**config.mk**
```make
export PLATFORM = ihp-sg13g2
export DESIGN_NAME = bcd_score_counter_flat
export DESIGN_NICKNAME = d
export VERILOG_FILES = /design/src/rtl/bcd_score_counter_pkg.sv /design/src/rtl/bcd_score_counter_if.sv /design/src/rtl/bcd_score_counter_digit.sv /design/src/rtl/bcd_score_counter.sv /design/src/flat_wrapper.sv
export SDC_FILE = /design/constraint.sdc
export NUM_CORES = 1
export LEC_CHECK = 0
export ABC_AREA = 1
export CORE_MARGIN = 24
export CORE_UTILIZATION = 30
export DETAILED_ROUTE_END_ITERATION = 8
export DONT_BUFFER_PORTS = 1
export SLEW_MARGIN = 15
export SYNTH_ARGS = -nofsm -noshare
export SYNTH_HDL_FRONTEND = slang
export SYNTH_SLANG_ARGS = --single-unit
```
**constraint.sdc**
```tcl
create_clock -name clk -period 1.5 [get_ports clk]
set_input_delay 0.3 -clock clk [delete_from_list [all_inputs] [get_ports clk]]
set_output_delay 0.3 -clock clk [all_outputs]
set_load 0.005 [all_outputs]
```
**src/rtl/bcd_score_counter_pkg.sv**
```systemverilog
// score_pkg: shared digit width, BCD digit type and digit operation codes for the score counter
package score_pkg;
  localparam int DIGIT_W = 4;
  typedef logic [DIGIT_W-1:0] bcd_t;
  localparam bcd_t BCD_MAX = 4'd9;
  typedef enum logic [1:0] {OP_HOLD, OP_INC, OP_DEC, OP_CLR} score_op_t;
endpackage

```
**src/rtl/bcd_score_counter_if.sv**
```systemverilog
// bcd_score_counter_if: game-side requests (incr, decr, clear) and score/hiscore/flag outputs
// master drives the requests and observes the outputs; slave is the counter
interface bcd_score_counter_if #(parameter int NUM_DIGITS = 3);
  logic incr, decr, clear;
  logic [4*NUM_DIGITS-1:0] score, hiscore;
  logic at_max, wrap, new_high;
  modport master(output incr, decr, clear, input score, hiscore, at_max, wrap, new_high);
  modport slave(input incr, decr, clear, output score, hiscore, at_max, wrap, new_high);
endinterface

```
**src/rtl/bcd_score_counter_digit.sv**
```systemverilog
// bcd_digit: one BCD digit register stepped by op when its carry/borrow input is set
// ports: clk, reset, op (shared digit op), cin (carry or borrow from the digit below,
// tied high on the LS digit), digit, carry_out (9 rolling to 0), borrow_out (0 rolling to 9)
module bcd_digit import score_pkg::*; (
  input  logic      clk,
  input  logic      reset,
  input  score_op_t op,
  input  logic      cin,
  output bcd_t      digit,
  output logic      carry_out,
  output logic      borrow_out
);
  bcd_t nxt;
  assign carry_out = cin && op == OP_INC && digit == BCD_MAX;
  assign borrow_out = cin && op == OP_DEC && digit == 4'd0;
  always_comb
    nxt = op == OP_CLR ? 4'd0
        : !cin ? digit
        : op == OP_INC ? (carry_out ? 4'd0 : digit + 4'd1)
        : op == OP_DEC ? (borrow_out ? BCD_MAX : digit - 4'd1)
        : digit;
  always_ff @(posedge clk)
    digit <= reset ? 4'd0 : nxt;
endmodule

```
**src/rtl/bcd_score_counter.sv**
```systemverilog
// bcd_score_counter: packed-BCD score counter with floor, saturate/wrap and high-score tracking
// ports: clk, reset (sync, active-high), bus (slave): incr/decr/clear in; score, hiscore,
// at_max, wrap, new_high out
module bcd_score_counter import score_pkg::*; #(
  parameter int NUM_DIGITS  = 3,
  parameter bit SATURATE    = 1'b1,
  parameter bit EDGE_DETECT = 1'b1
) (
  input logic clk,
  input logic reset,
  bcd_score_counter_if.slave bus
);
  localparam int W = DIGIT_W * NUM_DIGITS;
  localparam logic [W-1:0] MAX_SCORE = {NUM_DIGITS{BCD_MAX}};
  logic incr_d, decr_d, inc_ev, dec_ev, wrap, new_high, at_max;
  logic [W-1:0] score, hiscore;
  logic [NUM_DIGITS:0] ch;
  score_op_t op;
  assign inc_ev = bus.incr & ~(incr_d & EDGE_DETECT);
  assign dec_ev = bus.decr & ~(decr_d & EDGE_DETECT);
  assign at_max = score == MAX_SCORE;
  // saturation and the zero floor both turn the request into a hold
  always_comb
    op = bus.clear ? OP_CLR
       : inc_ev && dec_ev ? OP_HOLD
       : inc_ev ? (at_max && SATURATE ? OP_HOLD : OP_INC)
       : dec_ev ? (score == '0 ? OP_HOLD : OP_DEC)
       : OP_HOLD;
  assign ch[0] = 1'b1;
  for (genvar i = 0; i < NUM_DIGITS; i++) begin : g_digit
    logic cry, brw;
    bcd_digit u_digit (
      .clk       (clk),
      .reset     (reset),
      .op        (op),
      .cin       (ch[i]),
      .digit     (score[DIGIT_W*i +: DIGIT_W]),
      .carry_out (cry),
      .borrow_out(brw)
    );
    assign ch[i+1] = cry | brw;
  end
  // a chain that runs out of the top digit on an increment is the wrap from all nines
  always_ff @(posedge clk)
    if (reset) begin
      incr_d   <= 1'b0;
      decr_d   <= 1'b0;
      wrap     <= 1'b0;
      new_high <= 1'b0;
      hiscore  <= '0;
    end else begin
      incr_d   <= bus.incr;
      decr_d   <= bus.decr;
      wrap     <= ch[NUM_DIGITS] && op == OP_INC;
      new_high <= !bus.clear && (new_high || score > hiscore);
      if (score > hiscore) hiscore <= score;
    end
  assign bus.score    = score;
  assign bus.hiscore  = hiscore;
  assign bus.at_max   = at_max;
  assign bus.wrap     = wrap;
  assign bus.new_high = new_high;
endmodule

```
**src/flat_wrapper.sv**
```systemverilog
// flat-port wrapper written by rule: the top's interface ports become plain ports
module bcd_score_counter_flat import score_pkg::*;
#(
  parameter int NUM_DIGITS  = 3,
  parameter bit SATURATE    = 1'b1,
  parameter bit EDGE_DETECT = 1'b1
)
  (clk, reset, bus_incr, bus_decr, bus_clear, bus_score, bus_hiscore, bus_at_max, bus_wrap, bus_new_high);
  bcd_score_counter_if #(.NUM_DIGITS(NUM_DIGITS)) bus_i ();
  input logic clk;
  input logic reset;
  input wire logic [$bits(bus_i.incr)-1:0] bus_incr;
  input wire logic [$bits(bus_i.decr)-1:0] bus_decr;
  input wire logic [$bits(bus_i.clear)-1:0] bus_clear;
  output wire logic [$bits(bus_i.score)-1:0] bus_score;
  output wire logic [$bits(bus_i.hiscore)-1:0] bus_hiscore;
  output wire logic [$bits(bus_i.at_max)-1:0] bus_at_max;
  output wire logic [$bits(bus_i.wrap)-1:0] bus_wrap;
  output wire logic [$bits(bus_i.new_high)-1:0] bus_new_high;
  assign bus_i.incr = bus_incr;
  assign bus_i.decr = bus_decr;
  assign bus_i.clear = bus_clear;
  assign bus_score = bus_i.score;
  assign bus_hiscore = bus_i.hiscore;
  assign bus_at_max = bus_i.at_max;
  assign bus_wrap = bus_i.wrap;
  assign bus_new_high = bus_i.new_high;
  bcd_score_counter #(.NUM_DIGITS(NUM_DIGITS), .SATURATE(SATURATE), .EDGE_DETECT(EDGE_DETECT)) u_core (.clk(clk), .reset(reset), .bus(bus_i));
endmodule
```
After elaboration in Yosys (flattened, before gate mapping)
Index checks and enable logic that the tools add are counted.
{"block": "classes", "n_addsub": 6, "n_lt_le_gt_ge": 1, "n_eq_ne": 7, "muxes": 18, "n_bitwise": 7, "n_reduce_logical": 23}
{"operator": "two-way mux 4 bit", "n": 12}
{"operator": "logical AND 1 bit", "n": 13}
{"operator": "adder 4 x 1 -> 4 bit, second input constant", "n": 3}
{"operator": "== test 12 bit, second input constant", "n": 1}
{"operator": "== test 4 bit, second input constant", "n": 3}
{"operator": "greater-than comparator 12 bit", "n": 1}
{"operator": "logical NOT 12 bit", "n": 1}
{"operator": "logical NOT 4 bit", "n": 3}
{"operator": "subtractor 4 x 1 -> 4 bit, second input constant", "n": 3}
{"operator": "two-way mux 2 bit", "n": 5}
{"operator": "== test 2 bit, second input constant", "n": 2}
{"operator": "AND reduction 2 bit", "n": 2}
{"operator": "OR 1 bit", "n": 3}
{"operator": "AND 1 bit", "n": 2}
{"operator": "== test 2 x 1 -> 1 bit, second input constant", "n": 1}
{"operator": "inverter 1 bit", "n": 2}
{"operator": "nonzero test 2 bit", "n": 1}
{"operator": "OR reduction 2 bit", "n": 1}
{"operator": "logical NOT 1 bit", "n": 1}
{"operator": "logical OR 1 bit", "n": 1}
{"operator": "two-way mux 1 bit", "n": 1}
{"block": "word_totals", "reg_bits": 28, "input_bits": 5, "output_inout_bits": 27, "elab_cells": 70}

Longest topological paths before layout
Gate-level depths: netlist of the first run.
{"block": "logic_depth", "word_depth": 17, "depth_mapped": 16, "mapped_depth_nobuf": 15}

Hierarchy
Synthesis of the first run repeated with hierarchy kept, for this count alone.
{"block": "hier_totals", "cells_unflattened": 338, "area_unflattened_um2": 4051.6}
{"module": "bcd_score_counter", "instances": 1, "cells_per_inst": 173, "area_each_um2": 2130.1}
{"module": "bcd_digit", "instances": 3, "cells_per_inst": 55, "area_each_um2": 640.5}

Worst setup path before layout of the first run
OpenSTA, ideal clock, no wires.
{"block": "synth_path", "path_kind": "input port to flip-flop", "start": "input bus_incr", "end": "register u_core.g_digit[2].u_digit.digit[3]", "setup_time_ns": 0.122, "t_arrival_ns": 1.200, "required_time_ns": 1.378, "path_slack_ns": 0.178, "cell_stages": 11, "n_path_buf": 0, "cell_sequence": "inv_2 nor2_2 o21ai_1 nor2_2 nand2_2 inv_4 nand2_2 o21ai_1 nand2_2 xnor2_1 nor2_1"}
{"block": "synth_between", "elab_chain_len": 15}
{"element": "start, declared", "line_no": "flat_wrapper.sv:12", "source": "input wire logic [$bits(bus_i.incr)-1:0] bus_incr;"}
{"element": "AND 1 bit *", "line_no": "bcd_score_counter.sv:19", "source": "assign inc_ev = bus.incr & ~(incr_d & EDGE_DETECT);"}
{"element": "two-way mux 2 bit / logical AND 1 bit (equally long branches)", "line_no": "bcd_score_counter.sv:26, bcd_score_counter.sv:25"}
{"element": "two-way mux 2 bit *", "line_no": "bcd_score_counter.sv:25", "source": ": inc_ev && dec_ev ? OP_HOLD"}
{"element": "two-way mux 2 bit *", "line_no": "bcd_score_counter.sv:24", "source": "op = bus.clear ? OP_CLR"}
{"element": "== test 2 x 1 -> 1 bit / == test 2 bit (equally long branches)"}
{"element": "logical AND 1 bit (on tied branches)", "line_no": "bcd_score_counter_digit.sv:14, bcd_score_counter_digit.sv:15"}
{"element": "OR 1 bit", "line_no": "bcd_score_counter.sv:41", "source": "assign ch[i+1] = cry | brw;"}
{"element": "logical AND 1 bit (on tied branches) (2 in series)", "line_no": "bcd_score_counter_digit.sv:14, bcd_score_counter_digit.sv:15"}
{"element": "OR 1 bit", "line_no": "bcd_score_counter.sv:41"}
{"element": "logical AND 1 bit (2 in series)", "line_no": "bcd_score_counter_digit.sv:15", "source": "assign borrow_out = cin && op == OP_DEC && digit == 4'd0;"}
{"element": "two-way mux 4 bit (2 in series)", "line_no": "bcd_score_counter_digit.sv:20", "source": ": op == OP_DEC ? (borrow_out ? BCD_MAX : digit - 4'd1)"}
{"element": "two-way mux 4 bit", "line_no": "bcd_score_counter_digit.sv:19", "source": ": op == OP_INC ? (carry_out ? 4'd0 : digit + 4'd1)"}
{"element": "end signal, assigned", "line_no": "bcd_score_counter_digit.sv:23", "source": "digit <= reset ? 4'd0 : nxt;"}
{"element": "end, declared", "line_no": "bcd_score_counter_digit.sv:9", "source": "output bcd_t digit,"}
Every way passes the cells marked *; elsewhere a longest branch is shown, timed or not. The select of a mux whose other input is x is not followed.
A chain may end at the register's enable or synchronous reset.

Worst setup path after layout of the first run
{"block": "layout_path", "start": "register u_core.g_digit[2].u_digit.digit[1]", "end": "register u_core.hiscore[7], in the netlist u_core.bus.hiscore[7]"}
{"block": "layout_between", "elab_chain_len": 1}
{"element": "greater-than comparator 12 bit", "line_no": "bcd_score_counter.sv:56", "source": "if (score > hiscore) hiscore <= score;"}
{"element": "end signal, assigned", "line_no": "bcd_score_counter.sv:56"}
{"element": "end, declared", "line_no": "bcd_score_counter.sv:16", "source": "logic [W-1:0] score, hiscore;"}
Every way passes these cells.

==> results of run 1 <==
## per-layer routing
metal / routed length (um) / vias to the layer above / track usage (%)
Metal2: 3510 / 707 / 9.12
Metal4: 106 / 0 / 0
Metal3: 2860 / 24 / 6.35
Metal5: 0 / - / 0
Metal1: - / 958 / -
## metrics by stage
step	power [uW]	setup slack (ns)
floorplan	2230	0.178
global placement	2390	0.00786
detailed placement	2400	0.0122
CTS	2710	0.0307
global route	2960	-0.00208
finish	2740	0.137
## final cells by class
class                      count  area share [%]
clock buffer                   5            1.92
clock inverter                 1           0.144
inverter                      42            6.47
multi-input combinational    190            44.5
sequential                    27            35.2
tie                           28            5.37
timing repair buffer          31            6.33
## critical path, delay by kind of cell (launching register included)
| family | cells | cell delay [ns] |
|---|---|---|
| DFF | 1 | 0.25 |
| buffers and inverters | 3 | 0.31 |
| AOI/OAI and AO/OA | 1 | 0.12 |
| and+or+nand+nor | 6 | 0.58 |
## power by group through the flow
stage	Sequential [uW]	Combinational, uW	Clock [uW]
final	1300	1160	282
after global routing	1330	1290	327
after CTS	1320	1090	302
after detailed placement	1330	1070	0
after global placement	1330	1060	0
after floorplan	1280	944	0
## flip-flops by register name (all words and copies together) (netlist names)
name,cells
u_core.g_digit.u_digit.digit,12
u_core.bus.new_high,1
u_core.decr_d,1
u_core.bus.hiscore,12
u_core.incr_d,1
## worst max path at each step
| stage | slack (ns) | cells past startpoint | to | from |
|---|---|---|---|---|
| 2_1_floorplan | 0.18 | 11 | u_core.g_digit[2].u_digit.digit[3] | bus_incr |
| 6_report | 0.14 | 10 | u_core.bus.hiscore[7] | u_core.g_digit[2].u_digit.digit[1] |
| 5_1_grt | -0.002 | 16 | u_core.bus.hiscore[7] | u_core.g_digit[1].u_digit.digit[1] |
| 4_1_cts | 0.03 | 10 | u_core.bus.hiscore[7] | u_core.g_digit[1].u_digit.digit[2] |
| 3_5_place_dp | 0.01 | 9 | u_core.bus.hiscore[7] | u_core.g_digit[1].u_digit.digit[3] |
| 3_3_place_gp | 0.008 | 9 | u_core.bus.hiscore[7] | u_core.g_digit[1].u_digit.digit[3] |
## cells in the final DEF, fill, tap and decap left out
cell | netlist | final
sg13g2_nand2_1 | 56 | 53
sg13g2_inv_1 | 37 | 38
sg13g2_nor2_1 | 35 | 33
sg13g2_tiehi | 1 | 27
sg13g2_buf_1 | 3 | 26
sg13g2_dfrbpq_1 | 27 | 21
sg13g2_o21ai_1 | 17 | 17
sg13g2_a21oi_1 | 16 | 16
sg13g2_nand3_1 | 14 | 14
sg13g2_nor2b_1 | 12 | 12
sg13g2_nand2_2 | 6 | 9
sg13g2_nor3_1 | 7 | 6
sg13g2_xnor2_1 | 6 | 6
sg13g2_buf_4 | 1 | 6
sg13g2_dfrbpq_2 | 0 | 6
sg13g2_nand4_1 | 4 | 4
sg13g2_nor2_2 | 2 | 4
sg13g2_a22oi_1 | 4 | 4
sg13g2_buf_2 | 0 | 4
sg13g2_inv_2 | 3 | 3
sg13g2_nand2b_1 | 3 | 3
sg13g2_inv_4 | 2 | 2
sg13g2_xor2_1 | 2 | 2
sg13g2_nor4_1 | 3 | 2
sg13g2_nor4_2 | 0 | 1
sg13g2_nand3b_1 | 1 | 1
sg13g2_nor3_2 | 0 | 1
sg13g2_and3_1 | 1 | 1
sg13g2_a221oi_1 | 1 | 1
sg13g2_tielo | 1 | 1
## cells by family (layout without fill, tap and decap cells)
| kind of cell | after synthesis | after routing | share of synthesized area (%) |
|---|---|---|---|
| flip-flops | 27 | 27 | 39.9 |
| AND/OR/NAND/NOR | 144 | 144 | 35.5 |
| other | 2 | 28 | 0.438 |
| AO/OA/AOI/OAI | 38 | 38 | 10.8 |
| buffers and inverters | 48 | 79 | 9.91 |
| XOR/XNOR | 8 | 8 | 3.50 |
## what timing repair did
item,4_1_cts,5_1_grt
pin swaps,1,3
endpoints found under the setup margin,1,22
endpoints found under the hold margin,0,0
setup buffers,1,5
gates resized for setup,1,16
gates cloned,0,0
==> impl_summary.txt, run 1 <==
----------------------------------------------------
[Synth]
  Leading cell type by number of instances after synthesis ... sg13g2_nand2_1
  Cell area after synthesis ... 3310 um2
  Most numerous cell types in the synthesized netlist ... 56 x sg13g2_nand2_1, 37 x sg13g2_inv_1, 35 x sg13g2_nor2_1
  Instance count of the mapped netlist ... approximately 270
  Sequential area share after synthesis ... between 30% and 40%
  Post-synth top area share ... 39.9%
  Area contributors post-synth ... sg13g2_dfrbpq_1 40%, sg13g2_nand2_1 12%, sg13g2_nor2_1 7.7%
  Flop and latch count out of synthesis ... 27
  Post-synthesis cell type count ... 27
  Warnings from Yosys ... 1
  Post-synthesis average cell area ... 12.4 um2
  Post-synthesis cell type with the largest combined area ... sg13g2_dfrbpq_1
  Most used flip-flop cell after synthesis ... sg13g2_dfrbpq_1

[Global route]
  Number of global-route vias before repair ... 1642
  Grt ovf ... 0
  First-pass GRT wire length ... 10100 um
  Pin count of the biggest net entering global routing ... 9
  GRT Util Overall ... between 3 and 4%
  Antenna violations before repair ... 0

[Clocking]
  # H-tree levels ... 2
  Root buffer cell ... sg13g2_buf_4
  Maximum root-to-sink buffer count ... 2
  CTS Buf Count ... 5
  Clock transition time at the flip-flop clock pins of the worst setup and hold paths ... 0.05 ns
  Worst skew pair latency ... 0.20 ns
  Clock tree from TritonCTS ... done
  Hold-fix buffers, CTS ... 0
  CTS sink count ... 27

[Floorplanning]
  Full die area ... 23400 um2
  Vertical die dimension ... 153 um
  Core area ... 10700 um2
  Initial Utilization ... 31.0%
  Die width ... roughly 150 um
  Number of cell rows ... 27
  Boundary Pins ... 32
  Number of tap cells added at floorplan ... 0

[Cells and area]
  Fillers ... approximately 720
  Area of the multi-input gates ... roughly 1700 um2
  Storage element area ... ~1300 um2
  Core occupancy in the finished layout ... 35.4%
  Post-route design area ... 3780 um2
  Antenna fix cells ... 0
  Count of non-filler cells in the finished layout ... 324
  NumNets Final ... 330
  Area growth syn-to-layout ... 14.2%
  Ratio of cells with drive above 1 in the final layout ... between 10 and 15%

[Critical path]
  Register-to-register path setup slack ... 0.14 ns
  Path type of the worst setup path ... flip-flop to flip-flop
  R2r endpoint ... u_core.bus.hiscore[7]
  Startpoint of the worst-slack reg-to-reg timing path ... u_core.g_digit[2].u_digit.digit[1]
  CP required ... 1.59 ns
  Worst R2R Path Depth ... 10
  Delay contributed by the slowest stage of the critical path ... 0.25 ns
  Sequence of cells on the critical path ... inv_1, a22oi_1, nand3b_1, nor3_2, nand4_1, buf_2, nand2_2, buf_4, nand2_1, nor2b_1
  Worst setup SP type ... flip-flop
  Critical path endpoint category ... flip-flop
  Crit path arrival time ... 1.45 ns
  Maximum fanout encountered on the critical timing path ... 7
  Cell at the slowest stage of the critical path ... sg13g2_dfrbpq_1

[Route]
  Number of vias in the routed layout ... between 1500 and 2000
  Final routed wire length divided by cell count ... ~20 um
  Vias/cell ... around 5.2
  Number of routed nets with antenna violations ... 0
  Number of design-rule violations left by the first detailed-router iteration ... 84
  Number of detailed-routing iterations run before antenna repair ... 4
  Routed wire length ... about 6500 um
  Post-route DRC ... 0

[Timing]
  Highest achievable clock rate ... about 730 MHz
  Worst-case clock skew ... between 0.003 and 0.004 ns
  Worst slew margin ... 86.8%
  Worst hold-check slack ... between 0.1 and 0.15 ns
  Period utilization ... 90.9%
  Finish-stage setup viols ... 0
  Hold violation total from the final report ... 0
  Final critical delay including setup and external delays ... 1.36 ns
  Pins over their fanout limit ... 0
  Transition time at the pin with the least slew margin ... between 0.3 and 0.4 ns
  Final TNS setup ... 0 ns
  Fin. max-slew vios ... 0

[Min path]
  Startpoint of the worst hold path ... reset
  Worst hold path class ... input port to flip-flop
  Count of cells along the worst hold path ... 1
  Destination of the worst hold path ... u_core.incr_d

[Power and ir drop]
  Power density cells ... 725 nW/um2
  Leak Pwr ... 0.440 uW
  Proportion of power drawn by the clock network ... approximately a tenth
  Part of the power in registers ... between 40% and 50%
  Switching power as a share of total power ... 30.9%
  Switching power total ... 848 uW
  Worst voltage drop across the vdd grid ... 6.53 mV
  Part of the total power dissipated in combinational logic ... 42.3%
  Total internal power ... 1890 uW

[Run]
  Max-cap violation count ... 0

[Place]
  Placed cell area ... 3610 um2
  Port Buf Inserts ... 0
  Routability Congestion ... 0.489
  Final HPWL from detailed placement ... ~5300 um
  # placed instances ... 312

[Status]
  Status ... completed

----------------------------------------------------
(Power assumes the default switching activity.)
==> run 2: changes to the inputs <==
CORE_MARGIN = 20   (was 24)
clock period = 1.2 ns   (was 1.5 ns; I/O delays follow)
==> run 2 against run 1 <==
Effect of this change: the run now ends with setup timing unresolved; hold slack worse by 0.065 ns; final cell count is 28% higher; sequential share of layout area is 6.7 points lower; die area is 10% lower; clock-buffer cell count is 2 higher; clock power is 41% higher; critical path depth stayed put; largest cell class unchanged.
==> impl_summary.txt, run 2 (synthesis results as in run 1) <==
----------------------------------------------------
[Critical path]
  Sequence of cells on the critical path ... xor2_1, nor2_2, nand4_1, nor3_2, nand4_1, buf_1, nand2_2, buf_8, nand2b_1, nor2b_2
  Family of cells with the greatest summed delay on the critical path ... simple AND/OR/NAND/NOR gates
  CP required ... 1.29 ns (-0.30 ns)
  R2r endpoint ... u_core.bus.hiscore[6]
  Crit path arrival time ... 1.40 ns (-0.05 ns)
  Maximum fanout encountered on the critical timing path ... 6 (-1)
  Startpoint of the worst-slack reg-to-reg timing path ... u_core.g_digit[1].u_digit.digit[3]
  Path type of the worst setup path ... flip-flop to flip-flop
  Critical path endpoint category ... flip-flop
  Buffers plus inverters on the worst setup path ... 2 (-1)
  Register-to-register path setup slack ... -0.11 ns (-0.25 ns)
  Cell at the slowest stage of the critical path ... sg13g2_dfrbpq_2
  Worst R2R Path Depth ... 10 (unchanged)
  Worst setup SP type ... flip-flop
  Delay contributed by the slowest stage of the critical path ... 0.20 ns (-0.05 ns)
  Cell type with the highest occurrence count on the critical path ... sg13g2_nand4_1

[Route]
  Wire length on Metal2 ... 4300 um (+23%)
  Amount of wire on Metal3 after detailed routing ... 2990 um (+4.3%)
  Routed wire length ... 7540 um (+16%)
  Metal4 layer wire length in the routed design ... 254 um (+140%)
  Final routed wire length divided by cell count ... 18.1 um (-9.3%)
  Number of vias in the routed layout ... 2046 (+21%)
  Post-route DRC ... 0 (unchanged)
  Number of routed nets with antenna violations ... 0 (unchanged)
  Number of design-rule violations left by the first detailed-router iteration ... 92 (+9.5%)
  Number of detailed-routing iterations run before antenna repair ... 4 (unchanged)
  Vias/cell ... 4.92 (-5.7%)

[Clocking]
  Maximum root-to-sink buffer count ... 2 (unchanged)
  Worst skew pair latency ... 0.20 ns (about the same)
  Clock tree from TritonCTS ... done
  Root buffer cell ... sg13g2_buf_4
  Clock transition time at the flip-flop clock pins of the worst setup and hold paths ... 0.05 ns (about the same)
  CTS sink count ... 27 (unchanged)
  Hold-fix buffers, CTS ... 0 (unchanged)
  CTS Buf Count ... 5 (unchanged)
  # H-tree levels ... 2 (unchanged)

[Timing]
  Final TNS setup ... -1.21 ns (-1.21 ns)
  Pins over their fanout limit ... 0 (unchanged)
  Worst hold-check slack ... 0.0848 ns (-0.0646 ns)
  Unrepaired setup endpoints after global routing ... true
  Finish-stage setup viols ... 25 (+25)
  Transition time at the pin with the least slew margin ... 0.193 ns (-0.138 ns)
  Worst slew margin ... 92.3% (+5.5 points)
  Final critical delay including setup and external delays ... 1.31 ns (-0.0538 ns)
  Post-route setup slack ... -0.109 ns (-0.246 ns)
  Worst-case clock skew ... 0.00228 ns (-0.00136 ns)
  Highest achievable clock rate ... 764 MHz (+4.1%)
  Period utilization ... 109% (+18 points)
  Hold violation total from the final report ... 0 (unchanged)
  Fin. max-slew vios ... 0 (unchanged)

[Power and ir drop]
  Part of the power in registers ... 37.8% (-9.7 points)
  Total internal power ... 2890 uW (+53%)
  Overall power consumption ... 4210 uW (+53%)
  Leak Pwr ... 0.390 uW (-11%)
  Proportion of power drawn by the clock network ... 9.4% (-0.9 points)
  Power density cells ... 893 nW/um2 (+23%)
  Switching power total ... 1320 uW (+56%)
  Worst voltage drop across the vdd grid ... 13.8 mV (+110%)
  Switching power as a share of total power ... 31.4% (+0.44 points)
  Part of the total power dissipated in combinational logic ... 52.8% (+11 points)

[Cells and area]
  Ratio of cells with drive above 1 in the final layout ... 23.3% (+12 points)
  Most common cell after layout, fill and taps aside ... sg13g2_buf_1
  Top Registers ... u_core.bus.hiscore x12, u_core.g_digit.u_digit.digit x12
  Highest-count cells in the layout ignoring fill and taps ... 95 x sg13g2_buf_1, 37 x sg13g2_nand2_1, 33 x sg13g2_inv_1
  Antenna fix cells ... 0 (unchanged)
  NumNets Final ... 420 (+27%)
  Core occupancy in the finished layout ... 44.1% (+8.7 points)
  Area growth syn-to-layout ... 42.1%

[Global route]
  First-pass GRT wire length ... 12000 um (+19%)
  GRT Util Overall ... 4.88% (+1.1 points)
  Grt ovf ... 0 (unchanged)
  Number of global-route vias before repair ... 2049 (+25%)
  Antenna violations before repair ... 0 (unchanged)
  Pin count of the biggest net entering global routing ... 9 (unchanged)

[Min path]
  Worst hold path class ... input port to flip-flop
  Startpoint of the worst hold path ... reset
  Destination of the worst hold path ... u_core.incr_d
  Count of cells along the worst hold path ... 1 (unchanged)

[Place]
  Port Buf Inserts ... 0 (unchanged)
  Routability Congestion ... 0.508 (+3.8%)
  Final HPWL from detailed placement ... 6010 um (+13%)

[Run]
  Max-cap violation count ... 0 (unchanged)

[Floorplanning]
  Boundary Pins ... 32 (unchanged)
  Die width ... 145 um (-5.2%)
  Vertical die dimension ... 145 um (-5.2%)
  Core area ... 10700 um2 (unchanged)
  Number of cell rows ... 27 (unchanged)
  Number of tap cells added at floorplan ... 0 (unchanged)
  Full die area ... 21100 um2 (-10%)
  Initial Utilization ... 31.0% (unchanged)

[Status]
  Violated checks ... setup timing
  Status ... finished with violations

----------------------------------------------------
## run 2: cell count changes in the layout (fill, tap and decap cells not counted), moves of 7 or more
| cell | delta |
|---|---|
| sg13g2_buf_1 | +69 |
| sg13g2_buf_2 | +15 |
| sg13g2_nand2_1 | -16 |
| sg13g2_nand2_2 | +16 |
| sg13g2_nor2_1 | -7 |
| sg13g2_nor2_2 | +7 |
## run 2: power groups by stage
stage	Combinational [uW]	Clock (uW)	Sequential, uW
floorplan	1290	0	1610
global placement	1900	0	1600
detailed placement	1950	0	1610
CTS	2130	417	1590
global route	2410	453	1610
finish	2220	397	1590
## run 2: worst max-delay path by stage
stage / start / endpoint / slack [ns] / depth (start not counted)
floorplan: bus_incr / u_core.g_digit[2].u_digit.digit[3] / -0.05 / 11
global placement: u_core.g_digit[1].u_digit.digit[2] / u_core.bus.hiscore[7] / -0.21 / 10
detailed placement: u_core.g_digit[1].u_digit.digit[2] / u_core.bus.hiscore[8] / -0.22 / 10
CTS: u_core.g_digit[1].u_digit.digit[2] / u_core.bus.hiscore[6] / -0.09 / 10
global route: u_core.g_digit[1].u_digit.digit[2] / u_core.bus.hiscore[6] / -0.19 / 10
finish: u_core.g_digit[1].u_digit.digit[3] / u_core.bus.hiscore[6] / -0.11 / 10
## run 2: repair_timing
| item | in CTS | in global routing |
|---|---|---|
| setup buffers | 11 | 3 |
| resized for setup | 31 | 23 |
| pin swaps | 16 | 10 |
| endpoints found under the setup margin | 26 | 26 |
| gates cloned | 0 | 0 |
## run 2: cell type report
class | count | area [um2]
timing repair buffer | 121 | 1010
sequential | 27 | 1340
fill | 710 | 5970
inverter | 42 | 265
clock buffer | 7 | 87.1
clock inverter | 1 | 5.44
tie | 28 | 203
multi-input combinational | 190 | 1790
## run 2: per-layer routing
layer	share of wire [%]	track usage, %	up-vias
Metal1	-	-	1135
Metal2	57	12.9	872
Metal3	40	7.29	39
Metal4	3.4	0	0
Metal5	0	0	-
## run 2: per-stage QoR
stage | std cells | area, um2 | worst slack, ns
6_report | 416 | 4710 | -0.109
5_1_grt | 416 | 4710 | -0.185
4_1_cts | 413 | 4600 | -0.0868
3_5_place_dp | 394 | 4330 | -0.216
3_3_place_gp | 394 | 4330 | -0.205
2_1_floorplan | 293 | 3560 | -0.0490
## run 2: worst reg2reg max path, stage by stage, from the launching register on
cell and delay, ns:
sg13g2_dfrbpq_2 0.20, sg13g2_xor2_1 0.11, sg13g2_nor2_2 0.08, sg13g2_nand4_1 0.13, sg13g2_nor3_2 0.13, sg13g2_nand4_1 0.15, sg13g2_buf_1 0.12, sg13g2_nand2_2 0.06
sg13g2_buf_8 0.09, sg13g2_nand2b_1 0.06, sg13g2_nor2b_2 0.09
==> run 3: changes to the inputs <==
CORE_UTILIZATION = 38   (was 30)
==> run 3 against run 2 <==
Effect of this change: sequential share of layout area fell by 0.97 points; critical path depth is 5 higher; die area decreased by 15%; the run still ends with setup timing unresolved; final cell count is 1.4% lower; worst setup slack got worse by 0.023 ns; wire length is 2.2% higher; sequential power is essentially flat.
==> impl_summary.txt, run 3 (synthesis results as in run 1) <==
----------------------------------------------------
[Status]
  Status ... finished with violations
  Violated checks ... setup timing

[Critical path]
  Sequence of cells on the critical path ... xor2_1, nor2_2, buf_1, nand2_2, nand2_1, nand2_1, nand2_1, nand2_1, nand2_2, nand2_2, nand2_2, nand2_2, buf_8, nand2b_1, nor2b_2
  Critical path endpoint category ... flip-flop
  CP required ... 1.28 ns (about the same)
  R2r endpoint ... u_core.bus.hiscore[10]
  Delay contributed by the slowest stage of the critical path ... 0.21 ns (about the same)
  Path type of the worst setup path ... flip-flop to flip-flop
  Family of cells with the greatest summed delay on the critical path ... simple AND/OR/NAND/NOR gates
  Worst R2R Path Depth ... 15 (+5)
  Maximum fanout encountered on the critical timing path ... 7 (+1)
  Register-to-register path setup slack ... -0.13 ns (-0.02 ns)
  Startpoint of the worst-slack reg-to-reg timing path ... u_core.bus.hiscore[7]
  Cell at the slowest stage of the critical path ... sg13g2_dfrbpq_2
  Buffers plus inverters on the worst setup path ... 2 (unchanged)
  Cell type with the highest occurrence count on the critical path ... sg13g2_nand2_2
  Crit path arrival time ... 1.42 ns (+0.02 ns)
  Worst setup SP type ... flip-flop

[Route]
  Number of vias in the routed layout ... 2064 (+0.88%)
  Number of design-rule violations left by the first detailed-router iteration ... 116 (+26%)
  Number of detailed-routing iterations run before antenna repair ... 4 (unchanged)
  Routed wire length ... 7710 um (+2.2%)
  Amount of wire on Metal3 after detailed routing ... 3060 um (+2.6%)
  Metal4 layer wire length in the routed design ... 233 um (-8.3%)
  Wire length on Metal2 ... 4410 um (+2.5%)
  Post-route DRC ... 0 (unchanged)
  Final routed wire length divided by cell count ... 18.8 um (+3.7%)
  Vias/cell ... 5.03 (+2.4%)
  Number of routed nets with antenna violations ... 0 (unchanged)

[Floorplanning]
  Core area ... 8450 um2 (-21%)
  Number of cell rows ... 24 (-11%)
  Vertical die dimension ... 133 um (-8.1%)
  Boundary Pins ... 32 (unchanged)
  Initial Utilization ... 39.2% (+8.2 points)
  Die width ... 133 um (-8.1%)
  Full die area ... 17800 um2 (-15%)
  Number of tap cells added at floorplan ... 0 (unchanged)

[Timing]
  Transition time at the pin with the least slew margin ... 0.207 ns (+0.0132 ns)
  Worst hold-check slack ... 0.0867 ns (+0.00183 ns)
  Worst slew margin ... 91.8% (-0.53 points)
  Fin. max-slew vios ... 0 (unchanged)
  Post-route setup slack ... -0.132 ns (-0.0230 ns)
  Worst-case clock skew ... 0.00305 ns (+0.000768 ns)
  Unrepaired setup endpoints after global routing ... true
  Pins over their fanout limit ... 0 (unchanged)
  Hold violation total from the final report ... 0 (unchanged)
  Finish-stage setup viols ... 25 (unchanged)
  Period utilization ... 111% (+1.9 points)
  Final critical delay including setup and external delays ... 1.33 ns (+0.0230 ns)
  Highest achievable clock rate ... 751 MHz (-1.7%)

[Min path]
  Worst hold path class ... input port to flip-flop
  Destination of the worst hold path ... u_core.decr_d
  Count of cells along the worst hold path ... 1 (unchanged)
  Startpoint of the worst hold path ... reset

[Clocking]
  Root buffer cell ... sg13g2_buf_4
  Clock tree from TritonCTS ... done
  Clock transition time at the flip-flop clock pins of the worst setup and hold paths ... 0.05 ns (about the same)
  CTS Buf Count ... 5 (unchanged)
  Worst skew pair latency ... 0.20 ns (about the same)
  Maximum root-to-sink buffer count ... 2 (unchanged)
  CTS sink count ... 27 (unchanged)
  # H-tree levels ... 2 (unchanged)

[Power and ir drop]
  Total internal power ... 3140 uW (+8.7%)
  Part of the total power dissipated in combinational logic ... 56.2% (+3.4 points)
  Leak Pwr ... 0.251 uW (-36%)
  Power density cells ... 932 nW/um2 (+4.4%)
  Worst voltage drop across the vdd grid ... 9.53 mV (-31%)
  Switching power total ... 1400 uW (+5.7%)
  Part of the power in registers ... 35.1% (-2.7 points)
  Proportion of power drawn by the clock network ... 8.7% (-0.7 points)
  Overall power consumption ... 4540 uW (+7.7%)
  Switching power as a share of total power ... 30.8% (-0.58 points)

[Place]
  Final HPWL from detailed placement ... 5820 um (-3.2%)
  Placed cell area ... 4270 um2 (-1.3%)
  Port Buf Inserts ... 0 (unchanged)
  # placed instances ... 384 (-2.5%)
  Routability Congestion ... 0.483 (-4.8%)

[Cells and area]
  Highest-count cells in the layout ignoring fill and taps ... 88 x sg13g2_buf_1, 32 x sg13g2_nand2_2, 30 x sg13g2_nand2_1
  Top Registers ... u_core.bus.hiscore x12, u_core.g_digit.u_digit.digit x12
  Area growth syn-to-layout ... 46.7%
  Ratio of cells with drive above 1 in the final layout ... 28.5% (+5.2 points)
  Antenna fix cells ... 0 (unchanged)
  Core occupancy in the finished layout ... 57.6% (+13 points)
  NumNets Final ... 414 (-1.4%)
  Post-route design area ... 4860 um2 (+3.2%)
  Most common cell after layout, fill and taps aside ... sg13g2_buf_1
  Count of non-filler cells in the finished layout ... 410 (-1.4%)
  Fillers ... 496 (-30%)

[Global route]
  Pin count of the biggest net entering global routing ... 9 (unchanged)
  Grt ovf ... 0 (unchanged)
  GRT Util Overall ... 5.71% (+0.82 points)
  First-pass GRT wire length ... 11500 um (-3.6%)
  Antenna violations before repair ... 0 (unchanged)
  Number of global-route vias before repair ... 1996 (-2.6%)

[Run]
  Max-cap violation count ... 0 (unchanged)

----------------------------------------------------
==> run 3: changes by cell type in the layout (fill, tap and decap cells not counted), sizes merged <==
cell / change
buf: -6
==> run 3: power by group through the flow <==
stage               clock, uW  combinational [uW]  sequential [uW]
finish                    393                2550             1590
global route              436                2770             1610
CTS                       404                2150             1590
detailed placement          0                2090             1600
global placement            0                2060             1600
floorplan                   0                1290             1610
==> run 3: timing repair <==
item                       4_1_cts  5_1_grt
setup buffers                    8       13
setup endpoints to repair       26       26
hold buffers                     0        0
hold endpoints to repair         0        0
resized for setup               21       64
pin swaps                       11       23
==> run 3: worst reg2reg max path, stage delays in order (launching register included) <==
cell	delay (ns)
sg13g2_dfrbpq_2	0.21
sg13g2_xor2_1	0.11
sg13g2_nor2_2	0.07
sg13g2_buf_1	0.08
sg13g2_nand2_2	0.04
sg13g2_nand2_1	0.04
sg13g2_nand2_1	0.05
sg13g2_nand2_1	0.04
sg13g2_nand2_1	0.06
sg13g2_nand2_2	0.04
sg13g2_nand2_2	0.05
sg13g2_nand2_2	0.06
sg13g2_nand2_2	0.11
sg13g2_buf_8	0.12
sg13g2_nand2b_1	0.04
sg13g2_nor2b_2	0.09
==> run 3: how the worst max path moves through the flow <==
stage                                                  start  depth (start not counted)                                 end  slack (ns)
final                                  u_core.bus.hiscore[7]                         15              u_core.bus.hiscore[10]       -0.13
after detailed placement  u_core.g_digit[1].u_digit.digit[2]                         10               u_core.bus.hiscore[8]       -0.13
after floorplan                                     bus_incr                         11  u_core.g_digit[2].u_digit.digit[3]       -0.05
after global routing                   u_core.bus.hiscore[7]                         15              u_core.bus.hiscore[10]       -0.20
after global placement    u_core.g_digit[1].u_digit.digit[2]                         12  u_core.g_digit[2].u_digit.digit[0]       -0.11
after CTS                 u_core.g_digit[1].u_digit.digit[2]                         15               u_core.bus.hiscore[0]       -0.08
==> run 3: stage by stage <==
stage / TNS [ns] / worst slack, ns
5_1_grt: -3.95 / -0.200
4_1_cts: -1.15 / -0.0778
6_report: -1.88 / -0.132
3_3_place_gp: -1.92 / -0.105
3_5_place_dp: -2.27 / -0.125
2_1_floorplan: -0.530 / -0.0490
==> run 3: metal layers <==
layer,vias up,part of all wire [%],track usage (%)
Metal5,-,0,0
Metal4,0,3.0,0
Metal3,44,40,8.66
Metal2,893,57,15.0
Metal1,1127,-,-
==> run 3: area by class of cell <==
type	instances	area, um2	area share, %
Multi-Input combinational cell	190	1860	38.3
Sequential cell	27	1340	27.6
Timing Repair Buffer	115	1070	22.1
Inverter	42	292	6.01
Tie cell	28	203	4.18
Clock buffer	7	87.1	1.79
Clock inverter	1	5.44	0.112
